--- config.mk ---
export PLATFORM = ihp-sg13g2
export DESIGN_NAME = pdp8l_iot_master
export DESIGN_NICKNAME = d
export VERILOG_FILES = /design/src/rtl/pdp8l_iot_master.sv
export SDC_FILE = /design/constraint.sdc
export NUM_CORES = 1
export LEC_CHECK = 0
export BUFFER_PORTS_ARGS = -buffer_cell sg13g2_buf_2
export CAP_MARGIN = 20
export CELL_PAD_IN_SITES_DETAIL_PLACEMENT = 1
export CELL_PAD_IN_SITES_GLOBAL_PLACEMENT = 1
export CORE_ASPECT_RATIO = 0.75
export CORE_MARGIN = 30
export CORE_UTILIZATION = 35
export DETAILED_ROUTE_END_ITERATION = 7
export PLACE_DENSITY = 0.82
export SYNTH_ARGS = -nofsm -noshare
export SYNTH_HDL_FRONTEND = slang
export SYNTH_SLANG_ARGS = --single-unit
--- constraint.sdc ---
create_clock -name CLOCK -period 3.2 [get_ports CLOCK]
set_input_delay 0.16 -clock CLOCK [delete_from_list [all_inputs] [get_ports CLOCK]]
set_output_delay 0.16 -clock CLOCK [all_outputs]
set_load 0.005 [all_outputs]
--- src/rtl/pdp8l_iot_master.sv ---
// IOT bus initiator: takes one opcode/AC transaction from the CPU side, runs the
// iopstart / settle / sample / iopstop handshake on the device bus, returns AC and skip.
module pdp8l_iot_master #(
  parameter int SETTLE = 4,
  parameter int RELTMO = 255
) (
  input  logic        CLOCK,
  input  logic        RESET,
  input  logic        CSTEP,
  input  logic        req,
  input  logic [11:0] opcode,
  input  logic [11:0] ac_in,
  output logic        ack,
  output logic [11:0] ac_out,
  output logic        skip,
  output logic        busy,
  output logic        timeout,
  output logic        iopstart,
  output logic        iopstop,
  output logic [11:0] ioopcode,
  output logic [11:0] cputodev,
  input  logic [11:0] devtocpu,
  input  logic        AC_CLEAR,
  input  logic        IO_SKIP
);

  typedef enum logic [2:0] {IDLE, START, WAIT, DONE, STOP} state_t;

  localparam logic [3:0] SETTLE_M1 = 4'(SETTLE - 1);
  localparam logic [7:0] RELTMO_L  = 8'(RELTMO);

  state_t     state, state_n;
  logic [3:0] cnt;
  logic [7:0] tmo;
  logic       accept, capture, load_cnt, dec_cnt, load_tmo, dec_tmo, set_timeout;
  logic       bus_idle;

  // Devices OR their data onto the bus; AC_CLEAR drops our own AC from the merge.
  function automatic logic [11:0] merge_ac(input logic clr, input logic [11:0] ac,
                                           input logic [11:0] dev);
    return (clr ? 12'o0000 : ac) | dev;
  endfunction

  assign bus_idle = (devtocpu == 12'o0000) && !AC_CLEAR && !IO_SKIP;

  always_comb begin
    state_n     = state;
    accept      = 1'b0;
    capture     = 1'b0;
    load_cnt    = 1'b0;
    dec_cnt     = 1'b0;
    load_tmo    = 1'b0;
    dec_tmo     = 1'b0;
    set_timeout = 1'b0;
    case (state)
      IDLE: if (req) begin
        accept  = 1'b1;
        state_n = START;
      end
      START: if (CSTEP) begin
        load_cnt = 1'b1;
        state_n  = WAIT;
      end
      WAIT: if (CSTEP) begin
        if (cnt == 4'd0) begin
          capture = 1'b1;
          state_n = DONE;
        end else begin
          dec_cnt = 1'b1;
        end
      end
      DONE: begin
        load_tmo = 1'b1;
        state_n  = STOP;
      end
      STOP: if (CSTEP) begin
        if (bus_idle) begin
          state_n = IDLE;
        end else if (tmo == 8'd0) begin
          set_timeout = 1'b1;
          state_n     = IDLE;
        end else begin
          dec_tmo = 1'b1;
        end
      end
      default: state_n = IDLE;
    endcase
  end

  always_ff @(posedge CLOCK) begin
    if (RESET) begin
      state    <= IDLE;
      cnt      <= 4'd0;
      tmo      <= 8'd0;
      ac_out   <= 12'o0000;
      skip     <= 1'b0;
      timeout  <= 1'b0;
      ioopcode <= 12'o0000;
      cputodev <= 12'o0000;
    end else begin
      state <= state_n;
      if (accept) begin
        ioopcode <= opcode;
        cputodev <= ac_in;
        timeout  <= 1'b0;
      end
      if (load_cnt) cnt <= SETTLE_M1;
      else if (dec_cnt) cnt <= cnt - 4'd1;
      if (capture) begin
        ac_out <= merge_ac(AC_CLEAR, cputodev, devtocpu);
        skip   <= IO_SKIP;
      end
      if (load_tmo) tmo <= RELTMO_L;
      else if (dec_tmo) tmo <= tmo - 8'd1;
      if (set_timeout) timeout <= 1'b1;
    end
  end

  assign iopstart = (state == START);
  assign iopstop  = (state == STOP);
  assign ack      = (state == DONE);
  assign busy     = (state != IDLE);

endmodule

# [Word level (Yosys, flattened, before mapping)]
# Index checks and enable logic that the tools add are counted.
[word_totals] regBits=53 latchBits=0 ram_bits=0 mem_bits_ro=0 mem_count=0
[op_classes] n_addsub=2 mul=0 div_mod_pow=0 magnitude_cmp=0 eq_ne=10 shifts=0 mux=34 n_bitwise=1 n_reduce_logical=14
[ops] op="$mux W1" count=21
[ops] op="$mux W3" count=7
[ops] op="$mux W8" count=2
[ops] op="$pmux W3 S5" count=1
[ops] op="$logic_not A12 Y1" count=1
[ops] op="$mux W12" count=1
[ops] op="$or A12 B12 Y12" count=1
[ops] op="$ne A2 B2 Y1 const B" count=5
[ops] op="$logic_not A8 Y1" count=1
[ops] op="$sub A8 B1 Y8 const B" count=1
[ops] op="$eq A3 B2 Y1 const B" count=2
[ops] op="$reduce_and A6 Y1" count=1
[ops] op="$reduce_bool A2 Y1" count=3
[ops] op="$logic_not A4 Y1" count=1
[ops] op="$mux W2" count=2
[ops] op="$sub A4 B1 Y4 const B" count=1
[ops] op="$eq A3 B1 Y1 const B" count=1
[ops] op="$eq A3 B3 Y1 const B" count=1
[ops] op="$logic_not A3 Y1" count=1
[ops] op="$ne A3 B1 Y1 const B" count=1
[ops] op="$reduce_bool A3 Y1" count=1
[ops] op="$logic_and A1 B1 Y1" count=2
[ops] op="$logic_not A1 Y1" count=2
[ops] op="$reduce_or A2 Y1" count=1

# [Longest topological paths before layout]
# Gate-level depths: netlist of the first run.
[logic_depth] depth_word=8 ltp_mapped=7 mapped_depth_nobuf=5

# [Worst setup path after synthesis of the first run]
# No wires, ideal clock.
[synth_path] path_type="reg-to-reg" start="register state[2]" end="register ac_out[2]" arrival_ps=915 slack_ps=2156 path_stages_with_launch=8 path_buffers=2 synth_period_minus_slack_ps=1044 cell_sequence="dfrbpq_1 -> buf_16 -> nand3b_1 -> nor2_2 -> nand2_2 -> buf_8 -> nor3_2 -> nor3_2"
[synth_via] elab_chain_cells=2
[synth_rtl] item="from (decl)" line="32" source="state_t state, state_n;"
[synth_rtl] item="from (signal assigned)" line="101" source="state <= state_n;"
[synth_rtl] item="$eq A3 B2 Y1" line="55" source="case (state)"
[synth_rtl] item="$mux W1" line="55"
[synth_rtl] item="to (signal assigned)" line="110" source="ac_out <= merge_ac(AC_CLEAR, cputodev, devtocpu);"
[synth_rtl] item="to (decl)" line="14" source="output logic [11:0] ac_out,"
# No other way between the ends.
# A chain may end at the register's enable or synchronous reset.

# [Worst setup path in the final report of the first run]
[layout_path] start="register state[1]" end="register ioopcode[1]"
[layout_via] elab_chain_cells=2
[layout_rtl] item="$logic_not A3 Y1" line="55"
[layout_rtl] item="$mux W1" line="55"
[layout_rtl] item="to (signal assigned)" line="103" source="ioopcode <= opcode;"
[layout_rtl] item="to (decl)" line="20" source="output logic [11:0] ioopcode,"
# No other way between the ends.

==> results.json, run 1 <==
{
  "hold_path_end": "tmo[1]",
  "synth_area_leaders": "dfrbpq_1, nand2_1, a21oi_1, nor3_2, nor2b_1",
  "io_pins": 84,
  "powerDensity_nw_per_um2": 219,
  "multiInputGateArea_um2": 2090,
  "rrSetupSlack_ns": 1.68,
  "ant_nets": 0,
  "synth.avg_cell_area_um2": 17.2,
  "leakage_uw": 0.472,
  "power_switching_uw": 249,
  "chipWidth_um": 198,
  "final_common_cell": "buf_2",
  "total_power_uw": 1350,
  "insertion_delay_ns": 0.25,
  "cts_resized": 0,
  "start_kind": "register",
  "synth.top_cell.area_share_pct": 51.8,
  "start_util_pct": 35.7,
  "p_comb_share_pct": 10.6,
  "final.setup.worst_slack_ns": 1.68,
  "ys_ff_latch": 53,
  "cp_data_arrival_time_ns": 1.62,
  "numPortBuffers": 83,
  "wl_metal2_um": 7130,
  "vdd_drop_max_v": 0.00266,
  "dp_hpwl_um": 10500,
  "gp_congestion": 0.550,
  "core_area_um2": 14100,
  "slew_viol_final": 0,
  "grt_pass1_wl_um": 18600,
  "wire_per_inst_um": 28.7,
  "fin_util_pct": 43.9,
  "h-tree-depth": 3,
  "vias": 2414,
  "wl_metal4_um": 126,
  "cpPeakStageDelay_ns": 0.29,
  "postCtsSetupBuffers": 0,
  "synthFlopType": "dfrbpq_1",
  "clock_sinks": 53,
  "tns_ns": 0,
  "r2r-start": "state[1]",
  "drv_fanout": 0,
  "crit_chain": "buf_1 -> nor3_1 -> and2_1 -> buf_1 -> buf_1 -> nand2_1 -> a21oi_1",
  "fill_cells": 1017,
  "synth_mux_area_share_pct": 0.362,
  "antenna_found_initial": 0,
  "area_growth_pct": 23.0,
  "synthXorXnorAreaFrac_pct": 1.45,
  "crit_type": "reg2reg",
  "n_antenna_cell": 0,
  "seq_area_um2": 2600,
  "outcome": "finished, final reports clean",
  "end_kind": "register",
  "grt_max_degree": 9,
  "crit_slowest_cell": "nor3_1",
  "worstPathRequired_ns": 3.31,
  "drtIter0Drc": 77,
  "slew_headroom_pct": 85.0,
  "via_per_inst": 5.47,
  "skew_ns": 0.0167,
  "synth_cell_types": 34,
  "place_ws_ns": 1.71,
  "grt-ovfl-total": 0,
  "synth_warnings": 1,
  "chipHeight_um": 164,
  "placed_area_um2": 6030,
  "syn_area_um2": 5020,
  "p_seq_share_pct": 70.3,
  "dieArea_um2": 32400,
  "hold_depth": 2,
  "fmax_ghz": 0.660,
  "clock_tree.buffer_depth": 2,
  "synth_comb_area_leader": "simple AND/OR/NAND/NOR gates",
  "grt_usage_pct": 5.22,
  "drcViolationCount": 0,
  "cts_tree": "done",
  "layout_common_cells": "buf_2, nand2_1, dfrbpq_1, tiehi, a21oi_1",
  "first_global_vias": 2655,
  "r2r-end": "ioopcode[1]",
  "nWellTaps": 0,
  "synth.largest_area_cell": "dfrbpq_1",
  "drive_above_1_share_pct": 29.7,
  "fin_area_um2": 6170,
  "sw_frac_of_total_pct": 18.4,
  "p_clk_share_pct": 19.0,
  "p_int_uw": 1100,
  "cp_max_fo": 8,
  "worst_pin_slew_ns": 0.375,
  "drtPass1Iterations": 4,
  "synth-simple-area-share_pct": 31.2,
  "fin_nets": 482,
  "reg2reg_depth": 7,
  "cap_violations": 0,
  "synthCells": 291,
  "finalHoldViolations": 0,
  "dr_wl_metal3_um": 5380,
  "yosysSeqAreaShare_pct": 51.8,
  "finalWirelength_um": 12700,
  "crit_path_frequent_cell": "buf_1",
  "hold_path_class": "in2reg",
  "cts-hold-fix-buffers": 0,
  "setup_viol": 0,
  "row_count": 27,
  "final.min_clock_period_ns": 1.52,
  "post-route-period-util_pct": 47.4,
  "numCtsBuffers": 9,
  "synth_compound_area_share_pct": 8.68,
  "root_buffer": "buf_4",
  "cts.clk_slew.worst_paths_ns": 0.05,
  "worstHoldStart": "RESET",
  "rsz0062_at_grt": "no"
}
worst max-delay path, delay by kind of cell, from the launching register on:
family | cells | cell delay [ns]
flops | 1 | 0.19
simple gates | 3 | 0.58
compound gates | 1 | 0.07
buf+inv | 3 | 0.54
synth_stat cells (4+ instances only):
cell / n
dfrbpq_1: 53
buf_2: 5
nand2_2: 4
nand2_1: 54
a21oi_1: 40
nor3_2: 19
xnor2_1: 5
inv_1: 6
nor2_2: 10
nor2b_1: 16
buf_8: 5
nor3_1: 15
o21ai_1: 4
nor2_1: 11
buf_1: 7
nor4_1: 9
state kept, by name (all words and copies together) (netlist names):
register  flops
ac_out       12
cnt           4
cputodev     12
ioopcode     12
skip          1
state         3
timeout       1
tmo           8
area by class of cell:
| type | count | share of cell area, % |
|---|---|---|
| flip-flops and latches | 53 | 42.1 |
| clock buffers | 9 | 2.12 |
| tie cells | 53 | 6.23 |
| repair buffers | 106 | 14.9 |
| inverters | 6 | 0.529 |
| clock inverters | 3 | 0.265 |
| multi-input cells | 211 | 33.9 |
power by group through the flow:
stage | clock network, uW | logic, uW | registers, uW
after CTS | 264 | 145 | 950
after floorplan | 0 | 88.4 | 960
after detailed placement | 0 | 144 | 964
after global placement | 0 | 140 | 962
after global routing | 291 | 160 | 952
final | 257 | 143 | 950
through the flow:
stage / instances / hold WS (ns)
after floorplan: 343 / 0.259
after global placement: 429 / 0.283
after detailed placement: 429 / 0.294
after CTS: 441 / 0.0530
after global routing: 441 / 0.0438
final: 441 / 0.0691
worst max path at each step:
stage / start / endpoint / cells after the start
after CTS: state[1] / cputodev[8] / 7
final: state[1] / ioopcode[1] / 7
after detailed placement: state[1] / ac_out[4] / 6
after floorplan: state[2] / ac_out[2] / 7
after global placement: state[2] / ioopcode[0] / 7
after global routing: state[1] / ioopcode[3] / 7
cells by family after synthesis:
group,after synthesis
AO/OA/AOI/OAI,47
XOR/XNOR,5
buffers and inverters,26
flip-flops,53
multiplexers,1
other,1
AND/OR/NAND/NOR,158
per-layer routing:
metal   share of wire (%)  GRT usage, %
Metal2                 56          13.2
Metal4               0.99             0
Metal3                 42          8.21
Metal5               0.22             0
Power figures use the tool's default switching activity.
==> run 2: changes to the inputs <==
--- a/config.mk
+++ b/config.mk
@@ -13,7 +13,7 @@
 export CORE_MARGIN = 30
 export CORE_UTILIZATION = 35
 export DETAILED_ROUTE_END_ITERATION = 7
-export PLACE_DENSITY = 0.82
+export PLACE_DENSITY = 0.85
 export SYNTH_ARGS = -nofsm -noshare
 export SYNTH_HDL_FRONTEND = slang
 export SYNTH_SLANG_ARGS = --single-unit
==> constraint.sdc (replaced) <==
create_clock -name CLOCK -period 1.3 [get_ports CLOCK]
set_input_delay 0.065 -clock CLOCK [delete_from_list [all_inputs] [get_ports CLOCK]]
set_output_delay 0.065 -clock CLOCK [all_outputs]
set_load 0.005 [all_outputs]
==> run 2 against run 1 <==
Against the previous run: utilization is 3.5 points higher; cell count grew 7.0%; power rose to 2.5 times the previous value; cell area is 8.0% higher; clock power is 150% higher; hold slack worse by 0.055 ns; sequential cell count unchanged; combinational power grew to 3.0 times the previous value; register-to-register slack worse by 1.6 ns; critical path type unchanged; critical endpoint is now ac_out[6]; largest cell class unchanged.
==> results.json, run 2 (synthesized netlist as in run 1, its figures left out) <==
{
  "crit_buf_inv": 1,
  "worst_pin_slew_ns": 0.308,
  "vdd_drop_max_v": 0.00486,
  "p_comb_share_pct": 12.4,
  "cap_violations": 0,
  "dieArea_um2": 32400,
  "nWellTaps": 0,
  "via_per_inst": 5.46,
  "finalHoldViolations": 0,
  "final.min_clock_period_ns": 1.20,
  "grt_max_degree": 9,
  "worstHoldStart": "ac_in[8]",
  "insertion_delay_ns": 0.24,
  "rsz0062_at_grt": "no",
  "r2r-end": "ac_out[6]",
  "outcome": "finished, final reports clean",
  "multiInputGateArea_um2": 2110,
  "drv_fanout": 0,
  "clock_sinks": 53,
  "tns_ns": 0,
  "finalWirelength_um": 13600,
  "cp_max_fo": 8,
  "ant_nets": 0,
  "fin_nets": 513,
  "crit_chain": "nand3b_1 -> nor3_2 -> buf_8 -> nor2_2 -> nor3_2",
  "grt_pass1_wl_um": 20300,
  "final_common_cell": "buf_2",
  "antenna_found_initial": 0,
  "grt-ovfl-total": 0,
  "area_growth_pct": 32.9,
  "sw_frac_of_total_pct": 18.7,
  "numPortBuffers": 83,
  "slew_headroom_pct": 87.7,
  "cts_tree": "done",
  "p_seq_share_pct": 68.9,
  "fill_cells": 984,
  "end_kind": "register",
  "wire_per_inst_um": 28.9,
  "slew_viol_final": 0,
  "drtPass1Iterations": 4,
  "worstPathRequired_ns": 1.41,
  "chipWidth_um": 198,
  "powerDensity_nw_per_um2": 509,
  "io_pins": 84,
  "post-route-period-util_pct": 92.6,
  "first_global_vias": 2815,
  "drive_above_1_share_pct": 29.0,
  "leakage_uw": 0.453,
  "root_buffer": "buf_4",
  "vias": 2579,
  "setup_viol": 0,
  "grt_usage_pct": 5.72,
  "crit_type": "reg2reg",
  "cts.clk_slew.worst_paths_ns": 0.05,
  "dp_hpwl_um": 10700,
  "layout_common_cells": "buf_2, nand2_1, dfrbpq_1, tiehi, a21oi_1",
  "fin_util_pct": 47.4,
  "core_area_um2": 14100,
  "crit_path_frequent_cell": "nor3_2",
  "numCtsBuffers": 9,
  "n_antenna_cell": 0,
  "crit_family": "simple AND/OR/NAND/NOR gates",
  "hold_path_end": "cputodev[8]",
  "drcViolationCount": 0,
  "start_kind": "register",
  "row_count": 27,
  "chipHeight_um": 164,
  "reg.largest.list": "ac_out (12), cputodev (12), ioopcode (12)",
  "cp_data_arrival_time_ns": 1.31,
  "rrSetupSlack_ns": 0.1,
  "cpPeakStageDelay_ns": 0.30,
  "clock_tree.buffer_depth": 2,
  "reg2reg_depth": 5,
  "hold_depth": 3,
  "skew_ns": 0.00604,
  "drtIter0Drc": 94,
  "h-tree-depth": 3,
  "p_clk_share_pct": 18.7,
  "cp.depth": 5,
  "p_int_uw": 2760,
  "hold_path_class": "in2reg",
  "gp_congestion": 0.549,
  "r2r-start": "state[1]",
  "crit_slowest_cell": "nor3_2",
  "start_util_pct": 35.7,
  "seq_area_um2": 2600,
  "fmax_ghz": 0.831,
  "power_switching_uw": 634
}
-- run 2: changes by cell type in the layout (fill, tap and decap cells not counted) --
cell           change
dlygate4sd3_1     +25
buf_1              +4
and2_1             -1
and2_2             +1
and4_1             -1
and4_2             +1
buf_4              +1
buf_8              +1
nor2b_1            -1
nor2b_2            +1
nor4_1             -1
nor4_2             +1
-- run 2: worst max-delay path by stage --
stage                     end         from  slack, ns
CTS                    tmo[4]      IO_SKIP       0.03
global placement       tmo[4]  devtocpu[3]       0.12
floorplan           ac_out[2]     state[2]       0.26
finish              ac_out[6]     state[1]        0.1
detailed placement  ac_out[5]       cnt[0]       0.07
global route        ac_out[6]     state[1]      0.009
-- run 2: metal layers --
layer   vias to the layer above  wire (um)  GRT usage (%)
Metal5                        -          0              0
Metal3                       43       5730           8.78
Metal4                        0        140              0
Metal1                     1333          -              -
Metal2                     1203       7770           14.8
-- run 2: tightest hold or removal path: cells and delay by family --
kind | cells | cell delay [ns]
and+or+nand+nor | 1 | 0.04
buffers and inverters | 1 | 0.06
AOI/OAI and AO/OA | 1 | 0.05
-- run 2: final cells by class --
type | instances | area share, %
tie | 53 | 5.77
sequential | 53 | 38.9
multi-input combinational | 211 | 31.7
clock buffer | 9 | 1.96
clock inverter | 3 | 0.245
inverter | 6 | 0.490
timing repair buffer | 137 | 20.9
-- run 2: power by group through the flow --
stage               Sequential [uW]  Clock, uW  Combinational, uW
global placement               2370          0                355
global route                   2340        708                470
detailed placement             2370          0                368
finish                         2340        634                422
CTS                            2340        666                415
floorplan                      2360          0                217
-- run 2: timing repair --
action	CTS	global route
setup buffers	0	0
hold buffers	24	1
gates resized for setup	0	4
hold endpoints to repair	25	1
endpoints found under the setup margin	0	18
-- run 2: metrics by stage --
step	setup WS [ns]	total power (uW)	instance area [um^2]	std cells	hold WS (ns)
after floorplan	0.256	2580	5390	343	0.164
final	0.0963	3390	6670	472	0.0138
after global routing	0.00893	3520	6670	472	0.00480
after detailed placement	0.0703	2740	6090	435	0.231
after global placement	0.119	2720	6090	435	0.220
after CTS	0.0269	3420	6630	471	0.000143
==> run 3: changes to the inputs <==
==> constraint.sdc (replaced) <==
create_clock -name CLOCK -period 1 [get_ports CLOCK]
set_input_delay 0.05 -clock CLOCK [delete_from_list [all_inputs] [get_ports CLOCK]]
set_output_delay 0.05 -clock CLOCK [all_outputs]
set_load 0.005 [all_outputs]
==> run 3 against run 2 <==
Against the previous run: the run now ends with setup timing unresolved; non-clock buffer count increased by 61; clock power rose by 39%; die area stayed put; sequential cell count did not move; hold slack better by 0.0038 ns; routed wire length is 26% higher; cell count is 14% higher; worst setup slack got worse by 0.27 ns; critical endpoint is now tmo[5]; highest routed layer unchanged.
==> results.json, run 3 (synthesized netlist as in run 1, its figures left out) <==
{
  "outcome": "finished with violations",
  "violations": "setup timing",
  "post-route-period-util_pct": 118,
  "crit_slowest_cell": "dfrbpq_2",
  "crit_chain": "nor2_2 -> buf_2 -> nand4_1 -> buf_2 -> buf_1 -> nor4_2 -> xnor2_1 -> a21oi_1",
  "slew_headroom_pct": 88.9,
  "cap_violations": 0,
  "reg.largest.list": "ac_out (12), cputodev (12), ioopcode (12)",
  "worst_pin_slew_ns": 0.279,
  "layout_common_cells": "buf_2, buf_1, tiehi",
  "n_antenna_cell": 0,
  "final_common_cell": "buf_2",
  "io_pins": 84,
  "dp_hpwl_um": 11100,
  "ant_nets": 0,
  "place_ws_ns": -0.102,
  "gp_congestion": 0.547,
  "fin_area_um2": 8200,
  "numPortBuffers": 83,
  "skew_ns": 0.00828,
  "grt_max_degree": 9,
  "setup_viol": 51,
  "dieArea_um2": 32400,
  "fin_nets": 574,
  "grt_pass1_wl_um": 23500,
  "via_per_inst": 5.55,
  "finalHoldViolations": 0,
  "cp_max_fo": 3,
  "leakage_uw": 0.375,
  "vdd_drop_max_v": 0.0186,
  "insertion_delay_ns": 0.24,
  "clock_tree.buffer_depth": 2,
  "antenna_found_initial": 0,
  "area_growth_pct": 63.4,
  "wire_per_inst_um": 31.9,
  "drtIter0Drc": 188,
  "final.setup.worst_slack_ns": -0.179,
  "vias": 2983,
  "cpPeakStageDelay_ns": 0.20,
  "cts_tree": "done",
  "cts.clk_slew.worst_paths_ns": 0.06,
  "worstPathRequired_ns": 1.12,
  "drive_above_1_share_pct": 49.7,
  "crit_type": "reg2reg",
  "cp_data_arrival_time_ns": 1.30,
  "nWellTaps": 0,
  "row_count": 27,
  "chipWidth_um": 198,
  "drv_fanout": 0,
  "numCtsBuffers": 9,
  "core_area_um2": 14100,
  "final.min_clock_period_ns": 1.18,
  "finalWirelength_um": 17100,
  "grt_usage_pct": 6.53,
  "grt-ovfl-total": 0,
  "hold_path_class": "in2reg",
  "placed_area_um2": 6480,
  "clock_sinks": 53,
  "chipHeight_um": 164,
  "drtPass1Iterations": 4,
  "fill_cells": 910,
  "fmax_ghz": 0.848,
  "start_util_pct": 35.7,
  "end_kind": "register",
  "slew_viol_final": 0,
  "powerDensity_nw_per_um2": 597,
  "first_global_vias": 3127,
  "start_kind": "register",
  "rsz0062_at_grt": "yes",
  "h-tree-depth": 3,
  "drcViolationCount": 0,
  "root_buffer": "buf_4",
  "tns_ns": -2.18,
  "crit_path_frequent_cell": "buf_2"
}
## run 3: cell types whose count changed in the layout (fill, tap and decap cells not counted), moves of 8 or more
cell	before	now
nand2_1	54	7
nand2_2	4	51
buf_1	27	55
a21oi_1	40	18
a21oi_2	1	23
buf_2	83	96
buf_8	1	14
buf_16	0	10
nor3_1	15	7
nor3_2	19	27
## run 3: worst paths after layout
kind / startpoint / end / slack, ns / cells after the start
max: tmo[1] / tmo[5] / -0.18 / 8
min: RESET / state[2] / 0.02 / 2
max reg2reg: tmo[1] / tmo[5] / -0.18 / 8
min reg2reg: ioopcode[4] / ioopcode[4] / 0.30 / 2
## run 3: stage by stage
| step | util [%] | hold WS (ns) | power [uW] | std cells |
|---|---|---|---|---|
| finish | 58.3 | 0.0177 | 4890 | 537 |
| floorplan | - | 0.154 | 3350 | 343 |
| global placement | 46.1 | 0.221 | 3610 | 469 |
| global route | 58.3 | 0.00397 | 5060 | 537 |
| detailed placement | 46.1 | 0.228 | 3640 | 469 |
| CTS | 53.8 | 0.00341 | 4680 | 525 |
## run 3: timing repair
item	4_1_cts	5_1_grt
setup buffers	17	14
resized for setup	66	74
pin swaps	28	44
endpoints found under the hold margin	25	0
hold buffers	25	0
endpoints found under the setup margin	49	53
## run 3: area by class of cell
cell class	count	area [um^2]	area share, %
flip-flops and latches	53	2610	31.8
inverters	6	38.1	0.465
clock inverters	3	16.3	0.199
clock buffers	13	160	1.95
repair buffers	198	2460	30.0
tie cells	53	385	4.69
multi-input cells	211	2530	30.8
## run 3: critical path, delay by kind of cell, from the launching register on
| kind | cells | cell delay (ns) |
|---|---|---|
| buf+inv | 3 | 0.33 |
| simple gates | 3 | 0.34 |
| compound gates | 1 | 0.08 |
| xor+xnor | 1 | 0.12 |
| flops | 1 | 0.20 |
## run 3: per-layer routing
| layer | vias up | global-route usage, % | routed length [um] |
|---|---|---|---|
| Metal1 | 1470 | - | - |
| Metal2 | 1454 | 17.8 | 9930 |
| Metal3 | 59 | 9.35 | 6720 |
| Metal4 | 0 | 0 | 488 |
| Metal5 | - | 0 | 0 |
## run 3: where the power goes
| group | internal (uW) | switching [uW] |
|---|---|---|
| clock | 387 | 494 |
| sequential | 2990 | 60.9 |
| combinational | 531 | 430 |
| total | 3910 | 985 |
